[config.mk]
export PLATFORM = ihp-sg13g2
export DESIGN_NAME = pulse_interval_encode
export DESIGN_NICKNAME = d
export VERILOG_FILES = /design/src/rtl/pulse_interval_pkg.sv /design/src/rtl/pulse_width_timer.sv /design/src/rtl/pulse_interval_encode.sv
export SDC_FILE = /design/constraint.sdc
export NUM_CORES = 1
export LEC_CHECK = 0
export BUFFER_PORTS_ARGS = -buffer_cell sg13g2_buf_2
export CORE_AREA = 35 35 98 101
export CTS_CLUSTER_SIZE = 7
export DETAILED_ROUTE_END_ITERATION = 8
export DIE_AREA = 0 0 133 136
export PLACE_DENSITY = 0.68
export SYNTH_ARGS = -nofsm -noshare
export SYNTH_HDL_FRONTEND = slang
export SYNTH_HIERARCHICAL = 1
export SYNTH_SLANG_ARGS = --single-unit
[constraint.sdc]
create_clock -name sclk_3mhz -period 1.85 [get_ports sclk_3mhz]
set_clock_uncertainty 0.05 [all_clocks]
set_input_delay 0.185 -clock sclk_3mhz [delete_from_list [all_inputs] [get_ports sclk_3mhz]]
set_output_delay 0.185 -clock sclk_3mhz [all_outputs]
set_load 0.05 [all_outputs]
[src/rtl/pulse_interval_pkg.sv]
// Shared types and constants for the ZCD pulse-interval link.
// Preamble symbols are used by the encoder only when PULSE_PREAMBLE_EN is defined.
package pulse_interval_pkg;

   typedef enum logic [2:0] {
      IDLE = 3'd0,
      PRE  = 3'd1,
      HIGH = 3'd2,
      LOW  = 3'd3,
      GAP  = 3'd4
   } state_t;

   localparam int DEF_ZERO_HI   = 2;
   localparam int DEF_ONE_HI    = 5;
   localparam int DEF_LOW_GAP   = 2;
   localparam int DEF_FRAME_GAP = 4;

   localparam logic [3:0] PREAMBLE = 4'b0101;

   function automatic int max3(input int a, input int b, input int c);
      int m;
      m = (a > b) ? a : b;
      return (m > c) ? m : c;
   endfunction

endpackage

[src/rtl/pulse_width_timer.sv]
// Loadable down-counter shared by every timed phase of the encoder.
// Expire is high during the last cycle of a loaded interval (count == 1).
module pulse_width_timer #(
   parameter int CNT_W = 3
) (
   input  logic             sclk_3mhz,
   input  logic             reset_n,
   input  logic             load,
   input  logic [CNT_W-1:0] load_val,
   output logic             expire
);

   logic [CNT_W-1:0] count;

   always_ff @(posedge sclk_3mhz) begin
      if (!reset_n)
         count <= '0;
      else if (load)
         count <= load_val;
      else if (count != '0)
         count <= count - 1'b1;
   end

   assign expire = (count == CNT_W'(1));

endmodule

[src/rtl/pulse_interval_encode.sv]
// Serialises words MSB-first as high pulses (short=0, long=1) each followed by a low gap.
// Define PULSE_PREAMBLE_EN to prefix every frame with the 0,1,0,1 preamble.
module pulse_interval_encode
   import pulse_interval_pkg::*;
#(
   parameter int DATA_W    = 8,
   parameter int ZERO_HI   = DEF_ZERO_HI,
   parameter int ONE_HI    = DEF_ONE_HI,
   parameter int LOW_GAP   = DEF_LOW_GAP,
   parameter int FRAME_GAP = DEF_FRAME_GAP
) (
   input  logic              sclk_3mhz,
   input  logic              reset_n,
   input  logic [DATA_W-1:0] data_in,
   input  logic              data_valid,
   output logic              data_ready,
   output logic              zcd_pulse_out,
   output logic              busy,
   output logic              frame_done
);

   localparam int TW  = $clog2(max3(ONE_HI, LOW_GAP, FRAME_GAP) + 1);
   localparam int BCW = (DATA_W > 1) ? $clog2(DATA_W) : 1;

   state_t            state;
   logic [DATA_W-1:0] shift_reg;
   logic [DATA_W-1:0] shift_nxt;
   logic [BCW-1:0]    bit_cnt;
   logic              accept;
   logic              tmr_load;
   logic [TW-1:0]     tmr_val;
   logic              tmr_expire;
`ifdef PULSE_PREAMBLE_EN
   logic [1:0]        pre_cnt;
   logic [1:0]        pre_idx;
   logic              pre_hi;
`endif

   function automatic logic [TW-1:0] hi_width(input logic b);
      return b ? TW'(ONE_HI) : TW'(ZERO_HI);
   endfunction

   assign accept    = data_valid && data_ready;
   assign shift_nxt = shift_reg << 1;
`ifdef PULSE_PREAMBLE_EN
   assign pre_idx   = pre_cnt - 2'd1;
`endif

   pulse_width_timer #(.CNT_W(TW)) u_timer (
      .sclk_3mhz (sclk_3mhz),
      .reset_n   (reset_n),
      .load      (tmr_load),
      .load_val  (tmr_val),
      .expire    (tmr_expire)
   );

   // Timer reload happens on the edge that leaves a phase, so each phase lasts exactly its width
   always_comb begin
      tmr_load = 1'b0;
      tmr_val  = '0;
      case (state)
         IDLE: if (accept) begin
            tmr_load = 1'b1;
`ifdef PULSE_PREAMBLE_EN
            tmr_val  = hi_width(PREAMBLE[3]);
`else
            tmr_val  = hi_width(data_in[DATA_W-1]);
`endif
         end
`ifdef PULSE_PREAMBLE_EN
         PRE: if (tmr_expire) begin
            tmr_load = 1'b1;
            if (pre_hi)
               tmr_val = TW'(LOW_GAP);
            else if (pre_cnt == 2'd0)
               tmr_val = hi_width(shift_reg[DATA_W-1]);
            else
               tmr_val = hi_width(PREAMBLE[pre_idx]);
         end
`endif
         HIGH: if (tmr_expire) begin
            tmr_load = 1'b1;
            tmr_val  = TW'(LOW_GAP);
         end
         LOW: if (tmr_expire) begin
            if (bit_cnt != '0) begin
               tmr_load = 1'b1;
               tmr_val  = hi_width(shift_nxt[DATA_W-1]);
            end else if (FRAME_GAP > 0) begin
               tmr_load = 1'b1;
               tmr_val  = TW'(FRAME_GAP);
            end
         end
         default: ;
      endcase
   end

   // Outputs trail the state by one cycle, giving the one-edge accept-to-pulse latency
   always_ff @(posedge sclk_3mhz) begin
      if (!reset_n) begin
         state         <= IDLE;
         bit_cnt       <= '0;
         zcd_pulse_out <= 1'b0;
         data_ready    <= 1'b0;
         busy          <= 1'b0;
         frame_done    <= 1'b0;
`ifdef PULSE_PREAMBLE_EN
         pre_cnt       <= 2'd0;
         pre_hi        <= 1'b0;
`endif
      end else begin
`ifdef PULSE_PREAMBLE_EN
         zcd_pulse_out <= (state == HIGH) || ((state == PRE) && pre_hi);
`else
         zcd_pulse_out <= (state == HIGH);
`endif
         busy          <= (state != IDLE) || accept;
         data_ready    <= (state == IDLE) && !accept;
         frame_done    <= 1'b0;
         case (state)
            IDLE: if (accept) begin
               bit_cnt <= BCW'(DATA_W - 1);
`ifdef PULSE_PREAMBLE_EN
               state   <= PRE;
               pre_cnt <= 2'd3;
               pre_hi  <= 1'b1;
`else
               state   <= HIGH;
`endif
            end
`ifdef PULSE_PREAMBLE_EN
            PRE: if (tmr_expire) begin
               if (pre_hi) begin
                  pre_hi <= 1'b0;
               end else if (pre_cnt == 2'd0) begin
                  state  <= HIGH;
               end else begin
                  pre_cnt <= pre_idx;
                  pre_hi  <= 1'b1;
               end
            end
`endif
            HIGH: if (tmr_expire) state <= LOW;
            LOW: if (tmr_expire) begin
               if (bit_cnt != '0) begin
                  bit_cnt <= bit_cnt - 1'b1;
                  state   <= HIGH;
               end else if (FRAME_GAP > 0) begin
                  state <= GAP;
               end else begin
                  state      <= IDLE;
                  frame_done <= 1'b1;
               end
            end
            GAP: if (tmr_expire) begin
               state      <= IDLE;
               frame_done <= 1'b1;
            end
            default: state <= IDLE;
         endcase
      end
   end

   always_ff @(posedge sclk_3mhz) begin
      if ((state == IDLE) && accept)
         shift_reg <= data_in;
      else if ((state == LOW) && tmr_expire && (bit_cnt != '0))
         shift_reg <= shift_nxt;
   end

endmodule

# Word-level counts from Yosys, hierarchy flattened
# Cells that the tools add are included.
[classes]
n_addsub = 2
n_bitwise = 0
mux = 24
order_cmp = 0
n_shift = 0
multipliers = 0
div_mod_pow = 0
reduce_logical = 18
eq_ne = 9
[op_table]
columns = ["op", "count"]
rows = [
  ["$mux W3", 15],
  ["$mux W7", 2],
  ["$pmux W3 S4", 1],
  ["$ne A2 B2 Y1 const B", 5],
  ["$pmux W3 S3", 1],
  ["$reduce_bool A3 Y1", 3],
  ["$reduce_and A4 Y1", 2],
  ["$eq A3 B2 Y1 const B", 2],
  ["$pmux W3 S2", 1],
  ["$reduce_bool A2 Y1", 3],
  ["$sub A3 B1 Y3 const B", 2],
  ["$logic_and A1 B1 Y1", 5],
  ["$eq A3 B1 Y1 const B", 1],
  ["$eq A3 B3 Y1 const B", 1],
  ["$logic_not A3 Y1", 1],
  ["$mux W1", 2],
  ["$mux W2", 1],
  ["$pmux W1 S2", 1],
  ["$reduce_and A2 Y1", 1],
  ["$reduce_or A2 Y1", 1],
  ["$logic_not A1 Y1", 1],
  ["$logic_or A1 B1 Y1", 1],
]
[word_totals]
ram_bits = 0
mem_bits_ro = 0
latchBits = 0
input_bits = 11
register_bits = 20
memories = 0

# Depth between registers and ports, before layout
# Gate-level depths: netlist (run 1).
[depth]
depth_word = 5
mapped_depth = 9

# Cells and area by module
# Netlist (run 1), hierarchy kept.
[by_module_without_submodules]
columns = ["module", "cells_each", "n_inst", "area_per_inst_um2"]
rows = [
  ["pulse_interval_encode", 81, 1, 1534.9],
  ["pulse_width_timer", 19, 1, 283.0],
]

# Worst setup path after synthesis (run 1)
# No wires, ideal clock.
[synth_path]
path_type = "register to register"
from = "reg u_timer.count[1]"
to = "reg shift_reg[6]"
path_buffers = 0
t_arrival_ns = 1.151
slack_ns = 0.527
path_stages_with_launch = 7
setup_time_ns = 0.122
period_less_slack_ns = 1.323
cell_sequence = "dfrbpq_1 -> or2_1 -> nor2_1 -> inv_1 -> nor3_2 -> mux2_1 -> mux2_1"
[synth_via]
elab_chain_len = 4
[synth_rtl]
columns = ["item", "line", "source"]
rows = [
  ["start: declaration", "pulse_width_timer.sv:13", "logic [CNT_W-1:0] count;"],
  ["start signal: assignment", "pulse_width_timer.sv:19", "count <= load_val;"],
  ["start signal: assignment", "pulse_width_timer.sv:21", "count <= count - 1'b1;"],
  ["$eq A3 B1 Y1", "pulse_width_timer.sv:24", "assign expire = (count == CNT_W'(1));"],
  ["net tmr_expire", "pulse_interval_encode.sv:32", "logic tmr_expire;"],
  ["$logic_and A1 B1 Y1 (2 in a row)", "pulse_interval_encode.sv:167", "else if ((state == LOW) && tmr_expire && (bit_cnt != '0))"],
  ["$reduce_bool A2 Y1 (no line)", "--", ""],
  ["end signal: assignment", "pulse_interval_encode.sv:166", "shift_reg <= data_in;"],
  ["end signal: assignment", "pulse_interval_encode.sv:168", "shift_reg <= shift_nxt;"],
  ["end: declaration", "pulse_interval_encode.sv:26", "logic [DATA_W-1:0] shift_reg;"],
]
# The timed path passes the listed nets, and every way through them passes these cells.
# A chain may end at the register's enable or synchronous reset.

# Worst setup path in the final report (run 1)
[layout_path]
from = "reg u_timer.count[2]"
to = "reg shift_reg[5]"
# Same word-level chain as after synthesis.

==> flow_summary_export.csv, run 1 <==
group,metric,value,unit
outcome,outcome,"complete, no violations",
sta,max_slew.worst_pin.slew,0.336,ns
worst_setup_path,cp_common_cell,"mux2_1",
worst_setup_path,cp_top_family,"simple AND/OR/NAND/NOR gates",
clocking,cts_sinks,20,
floorplan,coreArea,0.00380,mm^2
detailed_routing,viasPerCell,5.45,
logic_synthesis,post-synth-top-area-fraction,53.9,%
global_routing,grt_pass1_vias,775,
layout,multi_input_area,751,um^2
layout,syn_to_final_growth,17.5,%
floorplan,die_w,133,um
worst_setup_path,crit_type,"flop to flop",
clocking,cts_hold_buf,0,
placement,io_buffer_count,14,
worst_setup_path,crit_slowest_cell,"buf_1",
placement,hpwlAfterDp,2.36,mm
clocking,clk_latency,0.19,ns
placement,dp_slack,0.319,ns
worst_hold_path,hp-class,"primary input to flop",
clocking,cts_made_buffers,5,
layout,fillers,230,
clocking,path_clk_slew,0.06,ns
worst_setup_path,cp_max_fo,6,
sta,rsz0062_at_grt,"no",
worst_hold_path,holdPathStages,3,
clocking,htreeDepth,2,
worst_setup_path,crit_required,1.87,ns
floorplan,ios,15,
sta,finalMaxSlewViolations,0,
sta,finalCriticalPeriod,1.57,ns
worst_setup_path,start_kind,"flop",
layout,largest_register_ffs,7,
clocking,post-cts-setup-buffers,0,
clocking,cts_buffer_depth,2,
power,power_density,425,mW/mm^2
logic_synthesis,synth_area,0.00182,mm^2
detailed_routing,initialDrtViolationCount,28,
power,switchingPower,153,uW
logic_synthesis,yosys_most_used_dff,"dfrbpq_1",
power,ir_worst_vdd,4310,uV
power,clkPwrFrac,15.1,%
sta,fin_tns_setup,0,ns
layout,layout.nets,152,
global_routing,grt.overflow.total,0,
detailed_routing,dr_total_vias,757,
logic_synthesis,ys_warn_count,4,
floorplan,die_y,136,um
detailed_routing,antenna_left,0,
global_routing,grt_use_total,2.44,%
detailed_routing,firstDrtPassIters,4,
floorplan,rows,16,
placement,place.gp.congestion,0.485,
logic_synthesis,ys_seq_area_share,53.9,%
flow_run,drv_cap,0,
sta,fin_ws,0.281,ns
sta,drv_fanout,0,
layout,antenna_cells,0,
sta,slew_headroom,86.6,%
layout,final_util,56.2,%
detailed_routing,drc_errors,0,
logic_synthesis,synth.most_common_cell,"dfrbpq_1",
layout,regArea,980,um^2
worst_setup_path,crit_arrival,1.59,ns
clocking,cts_tree,"done",
detailed_routing,wl_per_cell,21.1,um
worst_setup_path,cp.buffers_inverters,2,
logic_synthesis,syn-mean-instance-area,18.2,um^2
logic_synthesis,synth_largest_area_cell,"dfrbpq_1",
logic_synthesis,ys_top_cells_by_area,"dfrbpq_1 (54%), mux2_1 (12%), o21ai_1 (6.0%)",
logic_synthesis,ys_top_cells_by_count,"dfrbpq_1 (20), inv_1 (12), mux2_1 (12), o21ai_1 (12), nor2_1 (6)",
layout,drive_gt1_share,18.0,%
worst_setup_path,crit_chain,"or2_1, nor2_1, inv_1, nor3_2, buf_1, mux2_1, mux2_1",
clocking,cts_resized,0,
power,pwr-share-comb,11.6,%
power,seq_power_share,73.4,%
worst_setup_path,worstRegToRegCells,7,
floorplan,dieArea,0.0181,mm^2
logic_synthesis,synthCells,100,
clocking,root_buffer,"buf_2",
sta,finalHoldViolations,0,
sta,setup_viol,0,
global_routing,grt_max_degree,9,
global_routing,grt_pass1_wl,4.79,mm
worst_setup_path,critPathMaxStageDelay,0.21,ns
worst_setup_path,path_depth,7,
logic_synthesis,ys_types,25,
sta,fmax,638,MHz
floorplan,start_util,47.8,%
power,p_leak,109,nW
power,p_int,754,uW
detailed_routing,routed_wl,2.94,mm
sta,fin_crit_sh,84.8,%
logic_synthesis,ys_ff_latch,20,
power,p_sw_share,16.9,%
sta,holdWs,0.109,ns
global_routing,antenna_found_initial,0,
floorplan,nWellTaps,0,
worst_setup_path,end_kind,"flop",
==> tightest hold or removal path, stage by stage <==
cell and delay, ns:
buf_2 0.06, nand2_1 0.03, o21ai_1 0.04
==> cells in the final DEF, fill, tap and decap left out <==
master and instances:
dfrbpq_1 20, tiehi 20, buf_2 19, inv_1 12, o21ai_1 12, mux2_1 12, nor2_1 6, nand2_1 5
nor3_1 4, a21oi_1 4, a221oi_1 3, nand3_1 2, nand3b_1 2, a22oi_1 2, a21o_1 2, or2_2 2
buf_1 2, nor4_2 1, inv_2 1, nor3_2 1, nand2b_1 1, and4_2 1, xnor2_1 1, nor4_1 1
or2_1 1, nor2b_1 1, and2_1 1
==> metrics by stage <==
stage	instances	area (um^2)	power, mW
floorplan	118	1950	0.749
global placement	134	2090	0.777
detailed placement	134	2090	0.779
CTS	139	2140	0.916
global route	139	2140	0.942
finish	139	2140	0.907
==> logic make-up after synthesis <==
logic type,Yosys count,synth area share [%]
flip-flops,20,53.9
buffers and inverters,13,3.99
AND/OR/NAND/NOR,29,15.6
other,2,0.798
multiplexers,12,12.0
XOR/XNOR,1,0.798
AO/OA/AOI/OAI,23,13.0
==> power groups by stage <==
stage               Sequential, mW  Clock, mW  Combinational [mW]
global route                 0.669      0.157               0.116
detailed placement           0.675          0               0.104
finish                       0.666      0.137               0.105
floorplan                    0.677          0              0.0728
CTS                          0.666      0.144               0.106
global placement             0.673          0               0.103
==> path summary, 6_finish.rpt <==
path / slack [ns] / to / start
worst max-delay path: 0.28 / shift_reg[5]$_DFFE_PP_ / u_timer/count[2]$_SDFFE_PN0P_
worst min register to register: 0.27 / shift_reg[0]$_SDFFCE_PN0P_ / shift_reg[0]$_SDFFCE_PN0P_
worst max register to register: 0.28 / shift_reg[5]$_DFFE_PP_ / u_timer/count[2]$_SDFFE_PN0P_
worst min-delay path: 0.11 / shift_reg[0]$_SDFFCE_PN0P_ / data_in[0]
==> layout make-up <==
class	instances	area share, %
flip-flops and latches	20	45.9
multi-input cells	65	35.2
tie cells	20	6.80
repair buffers	16	6.63
inverters	13	3.40
clock buffers	5	2.12
==> metal layers <==
| metal | vias up | wire (um) | GRT usage (%) |
|---|---|---|---|
| Metal1 | 425 | - | - |
| Metal2 | 322 | 1650 | 6.31 |
| Metal3 | 10 | 1260 | 3.73 |
| Metal4 | 0 | 25 | 0 |
| Metal5 | - | 0 | 0 |
No activity file was read; power rests on OpenSTA's default activity.
==> inputs of run 2 (changes only) <==
clock period = 1.5 ns   (was 1.85 ns; I/O delays follow)
==> flow_summary_export.csv, run 2 (synthesis results as in run 1) <==
group,metric,value,unit
outcome,outcome,"complete, no violations",
floorplan,coreArea,0.00380,mm^2
worst_setup_path,crit_arrival,1.36,ns
detailed_routing,drc_errors,0,
worst_setup_path,cp_max_fo,7,
detailed_routing,metal4_wirelength,77,um
floorplan,ios,15,
global_routing,antenna_found_initial,0,
layout,largest_register_ffs,7,
detailed_routing,wl_per_cell,20.4,um
sta,finalCriticalPeriod,1.33,ns
detailed_routing,dr_total_vias,765,
power,seq_power_share,73.2,%
worst_setup_path,start_kind,"flop",
floorplan,die_w,133,um
clocking,cts_hold_buf,0,
sta,rsz0062_at_grt,"no",
worst_hold_path,hp-class,"primary input to flop",
global_routing,grt_pass1_wl,4.77,mm
flow_run,drv_cap,0,
clocking,cts_sinks,20,
sta,drv_fanout,0,
sta,max_slew.worst_pin.slew,0.309,ns
detailed_routing,initialDrtViolationCount,30,
global_routing,grt_use_total,2.41,%
floorplan,nWellTaps,0,
floorplan,die_y,136,um
detailed_routing,antenna_left,0,
power,ir_worst_vdd,3580,uV
power,p_int,932,uW
clocking,root_buffer,"buf_2",
global_routing,grt_max_degree,9,
placement,dpl_cell_area,0.00212,mm^2
clocking,path_clk_slew,0.06,ns
detailed_routing,viasPerCell,5.35,
placement,dp_slack,0.179,ns
power,clkPwrFrac,15.1,%
clocking,cts_made_buffers,5,
worst_setup_path,crit_type,"flop to flop",
clocking,clk_latency,0.19,ns
sta,fin_crit_sh,88.8,%
clocking,cts_tree,"done",
worst_setup_path,end_kind,"flop",
placement,hpwlAfterDp,2.37,mm
placement,io_buffer_count,14,
floorplan,dieArea,0.0181,mm^2
power,p_sw_share,17.0,%
power,pwr-share-comb,11.7,%
layout,most-common-layout-cells,"dfrbpq_1 (20), tiehi (20), buf_2 (20)",
sta,setup_viol,0,
sta,finalHoldViolations,0,
sta,fmax,751,MHz
global_routing,grt_pass1_vias,792,
layout,layout.nets,156,
floorplan,start_util,47.8,%
placement,place.gp.congestion,0.481,
clocking,cts_resized,0,
clocking,cts_buffer_depth,2,
layout,fillers,207,
sta,slew_headroom,87.7,%
detailed_routing,wl_metal3,1.29,mm
sta,fin_ws,0.168,ns
floorplan,rows,16,
detailed_routing,firstDrtPassIters,4,
layout,final_util,57.0,%
worst_setup_path,crit_required,1.53,ns
power,power,1.12,mW
layout,syn_to_final_growth,19.2,%
detailed_routing,routed_wl,2.92,mm
layout,drive_gt1_share,18.2,%
global_routing,grt.overflow.total,0,
clocking,post-cts-setup-buffers,0,
layout,fin_area,0.00217,mm^2
sta,finalMaxSlewViolations,0,
clocking,htreeDepth,2,
power,p_leak,112,nW
power,power_density,518,mW/mm^2
detailed_routing,wl_metal2,1.55,mm
sta,fin_tns_setup,0,ns
power,switchingPower,191,uW
layout,antenna_cells,0,
==> run 2: per-stage QoR <==
| stage | hold WS, ns | cells |
|---|---|---|
| detailed placement | 0.251 | 138 |
| finish | 0.0607 | 143 |
| global route | 0.0570 | 143 |
| global placement | 0.240 | 138 |
| CTS | 0.0511 | 143 |
| floorplan | 0.185 | 118 |
==> run 2: per-layer routing <==
| metal | vias to the layer above | global-route usage [%] | part of all wire [%] |
|---|---|---|---|
| Metal2 | 319 | 5.81 | 53 |
| Metal5 | - | 0 | 0 |
| Metal4 | 0 | 0 | 2.6 |
| Metal3 | 15 | 4.03 | 44 |
| Metal1 | 431 | - | - |
==> run 2: worst paths after layout <==
check | start | endpoint | slack (ns) | depth (start not counted)
worst max register to register | state[0]$_SDFFE_PN0P_ | shift_reg[4]$_DFFE_PP_ | 0.17 | 5
worst min register to register | shift_reg[0]$_SDFFCE_PN0P_ | shift_reg[0]$_SDFFCE_PN0P_ | 0.26 | 2
worst max-delay path | state[0]$_SDFFE_PN0P_ | shift_reg[4]$_DFFE_PP_ | 0.17 | 5
worst min-delay path | data_in[0] | shift_reg[0]$_SDFFCE_PN0P_ | 0.06 | 3
==> run 2: cell type report <==
class | instances | area, um^2 | share of cell area [%]
clock buffer | 5 | 45.4 | 2.09
inverter | 13 | 72.6 | 3.35
multi-input combinational | 65 | 751 | 34.7
sequential | 20 | 980 | 45.2
tie | 20 | 145 | 6.70
timing repair buffer | 20 | 172 | 7.96
==> run 2: power by group through the flow <==
stage | clock network, mW | registers [mW] | logic (mW)
2_1_floorplan | 0 | 0.835 | 0.0898
3_3_place_gp | 0 | 0.833 | 0.128
3_5_place_dp | 0 | 0.834 | 0.130
4_1_cts | 0.179 | 0.822 | 0.132
5_1_grt | 0.198 | 0.827 | 0.146
6_report | 0.170 | 0.822 | 0.131
==> run 2: critical path: stages (launching register included) <==
cell,delay (ns)
dfrbpq_1,0.27
nand3b_1,0.24
nor3_2,0.20
buf_2,0.17
mux2_1,0.17
mux2_1,0.12
==> inputs of run 3 (changes only) <==
BUFFER_PORTS_ARGS = unset   (was -buffer_cell sg13g2_buf_2)
DONT_BUFFER_PORTS = 1   (was unset)
PLACE_DENSITY = unset   (was 0.68)
==> flow_summary_export.csv, run 3 (synthesis results as in run 1) <==
group,metric,value,unit
worst_setup_path,crit_slowest_cell,"nor3_2",
worst_setup_path,critPathMaxStageDelay,0.30,ns
sta,setup_viol,0,
flow_run,drv_cap,0,
global_routing,grt.overflow.total,0,
detailed_routing,routed_wl,2.83,mm
layout,most-common-layout-cells,"dfrbpq_1 (20), tiehi (20), inv_1 (12), o21ai_1 (12), mux2_1 (12)",
global_routing,grt_pass1_vias,740,
floorplan,rows,16,
floorplan,ios,15,
power,power_density,532,mW/mm^2
detailed_routing,antenna_left,0,
layout,largest_register_ffs,7,
detailed_routing,viasPerCell,5.49,
clocking,cts_buffer_depth,2,
global_routing,grt_pass1_wl,4.58,mm
clocking,root_buffer,"buf_2",
sta,max_slew.worst_pin.slew,0.321,ns
layout,final_util,55.1,%
detailed_routing,initialDrtViolationCount,25,
clocking,cts_made_buffers,5,
worst_setup_path,start_kind,"flop",
clocking,htreeDepth,2,
layout,antenna_cells,0,
placement,place.gp.congestion,0.492,
layout,fillers,208,
floorplan,die_y,136,um
worst_setup_path,cp.buffers_inverters,2,
global_routing,antenna_found_initial,0,
detailed_routing,drc_errors,0,
placement,hpwlAfterDp,2.26,mm
worst_setup_path,crit_type,"flop to flop",
floorplan,nWellTaps,0,
floorplan,die_w,133,um
clocking,clk_latency,0.19,ns
global_routing,grt_max_degree,9,
sta,finalMaxSlewViolations,0,
global_routing,grt_use_total,2.37,%
sta,fin_tns_setup,0,ns
layout,drive_gt1_share,8.27,%
power,power,1.11,mW
sta,finalCriticalPeriod,1.34,ns
layout,layout.nets,146,
sta,slew_headroom,87.2,%
sta,finalHoldViolations,0,
worst_setup_path,crit_required,1.51,ns
worst_setup_path,end_kind,"flop",
detailed_routing,dr_total_vias,730,
sta,fin_crit_sh,89.5,%
clocking,post-cts-setup-buffers,0,
worst_setup_path,cp_max_fo,8,
sta,drv_fanout,0,
sta,fmax,745,MHz
worst_setup_path,cp_top_family,"simple AND/OR/NAND/NOR gates",
power,p_leak,115,nW
clocking,cts_sinks,20,
clocking,path_clk_slew,0.06,ns
outcome,outcome,"complete, no violations",
detailed_routing,wl_per_cell,21.3,um
floorplan,dieArea,0.0181,mm^2
power,ir_worst_vdd,2440,uV
floorplan,start_util,47.8,%
sta,rsz0062_at_grt,"no",
worst_setup_path,crit_arrival,1.35,ns
placement,io_buffer_count,0,
detailed_routing,firstDrtPassIters,4,
clocking,cts_tree,"done",
floorplan,coreArea,0.00380,mm^2
layout,syn_to_final_growth,15.2,%
worst_hold_path,hp-class,"primary input to flop",
worst_setup_path,crit_chain,"or2_1, nor2_1, inv_1, nor3_2, buf_1, o21ai_1, a221oi_1",
-- run 3: worst paths after layout --
check / slack, ns / end / cells after the start / start
setup reg to reg: 0.16 / bit_cnt[1]$_SDFFE_PN0P_ / 7 / u_timer/count[1]$_SDFFE_PN0P_
hold / removal: 0.03 / shift_reg[5]$_DFFE_PP_ / 1 / data_in[5]
hold reg to reg: 0.27 / shift_reg[0]$_SDFFCE_PN0P_ / 2 / shift_reg[0]$_SDFFCE_PN0P_
setup / recovery: 0.16 / bit_cnt[1]$_SDFFE_PN0P_ / 7 / u_timer/count[1]$_SDFFE_PN0P_
-- run 3: where the power goes --
group / total, mW / internal (mW) / switching [mW]
logic: 0.119 / 0.0641 / 0.0545
clock network: 0.170 / 0.0661 / 0.104
registers: 0.826 / 0.797 / 0.0284
-- run 3: per-layer routing --
layer   share of wire, %  routed length (um)  global-route usage [%]
Metal4               1.5                  42                       0
Metal2                53                1510                    5.76
Metal3                45                1280                    3.95
Metal5                 0                   0                       0
-- run 3: metrics by stage --
step	cell area [um^2]	hold WS, ns	worst slack, ns	std cells
final	2090	0.0285	0.157	133
after global routing	2090	0.00252	0.0686	133
after CTS	2080	0.0101	0.155	132
after detailed placement	2000	0.195	0.178	125
after global placement	2000	0.195	0.248	125
after floorplan	1950	0.185	0.177	118
-- run 3: cell type report --
class	count	area (um^2)	area share [%]
tie	20	145	6.93
multi-input combinational	65	751	35.9
clock buffer	5	45.4	2.17
inverter	13	72.6	3.47
sequential	20	980	46.8
timing repair buffer	10	99.8	4.77
-- run 3: worst reg2reg max path, stage delays in order (launching register included) --
cell      delay [ns]
dfrbpq_1        0.21
or2_1           0.13
nor2_1          0.08
inv_1           0.09
nor3_2          0.30
buf_1           0.17
o21ai_1         0.07
a221oi_1        0.12
-- run 3: what timing repair did --
action | CTS | global route
resized for setup | 0 | 0
endpoints found under the hold margin | 5 | 1
hold buffers | 2 | 1
endpoints found under the setup margin | 0 | 0
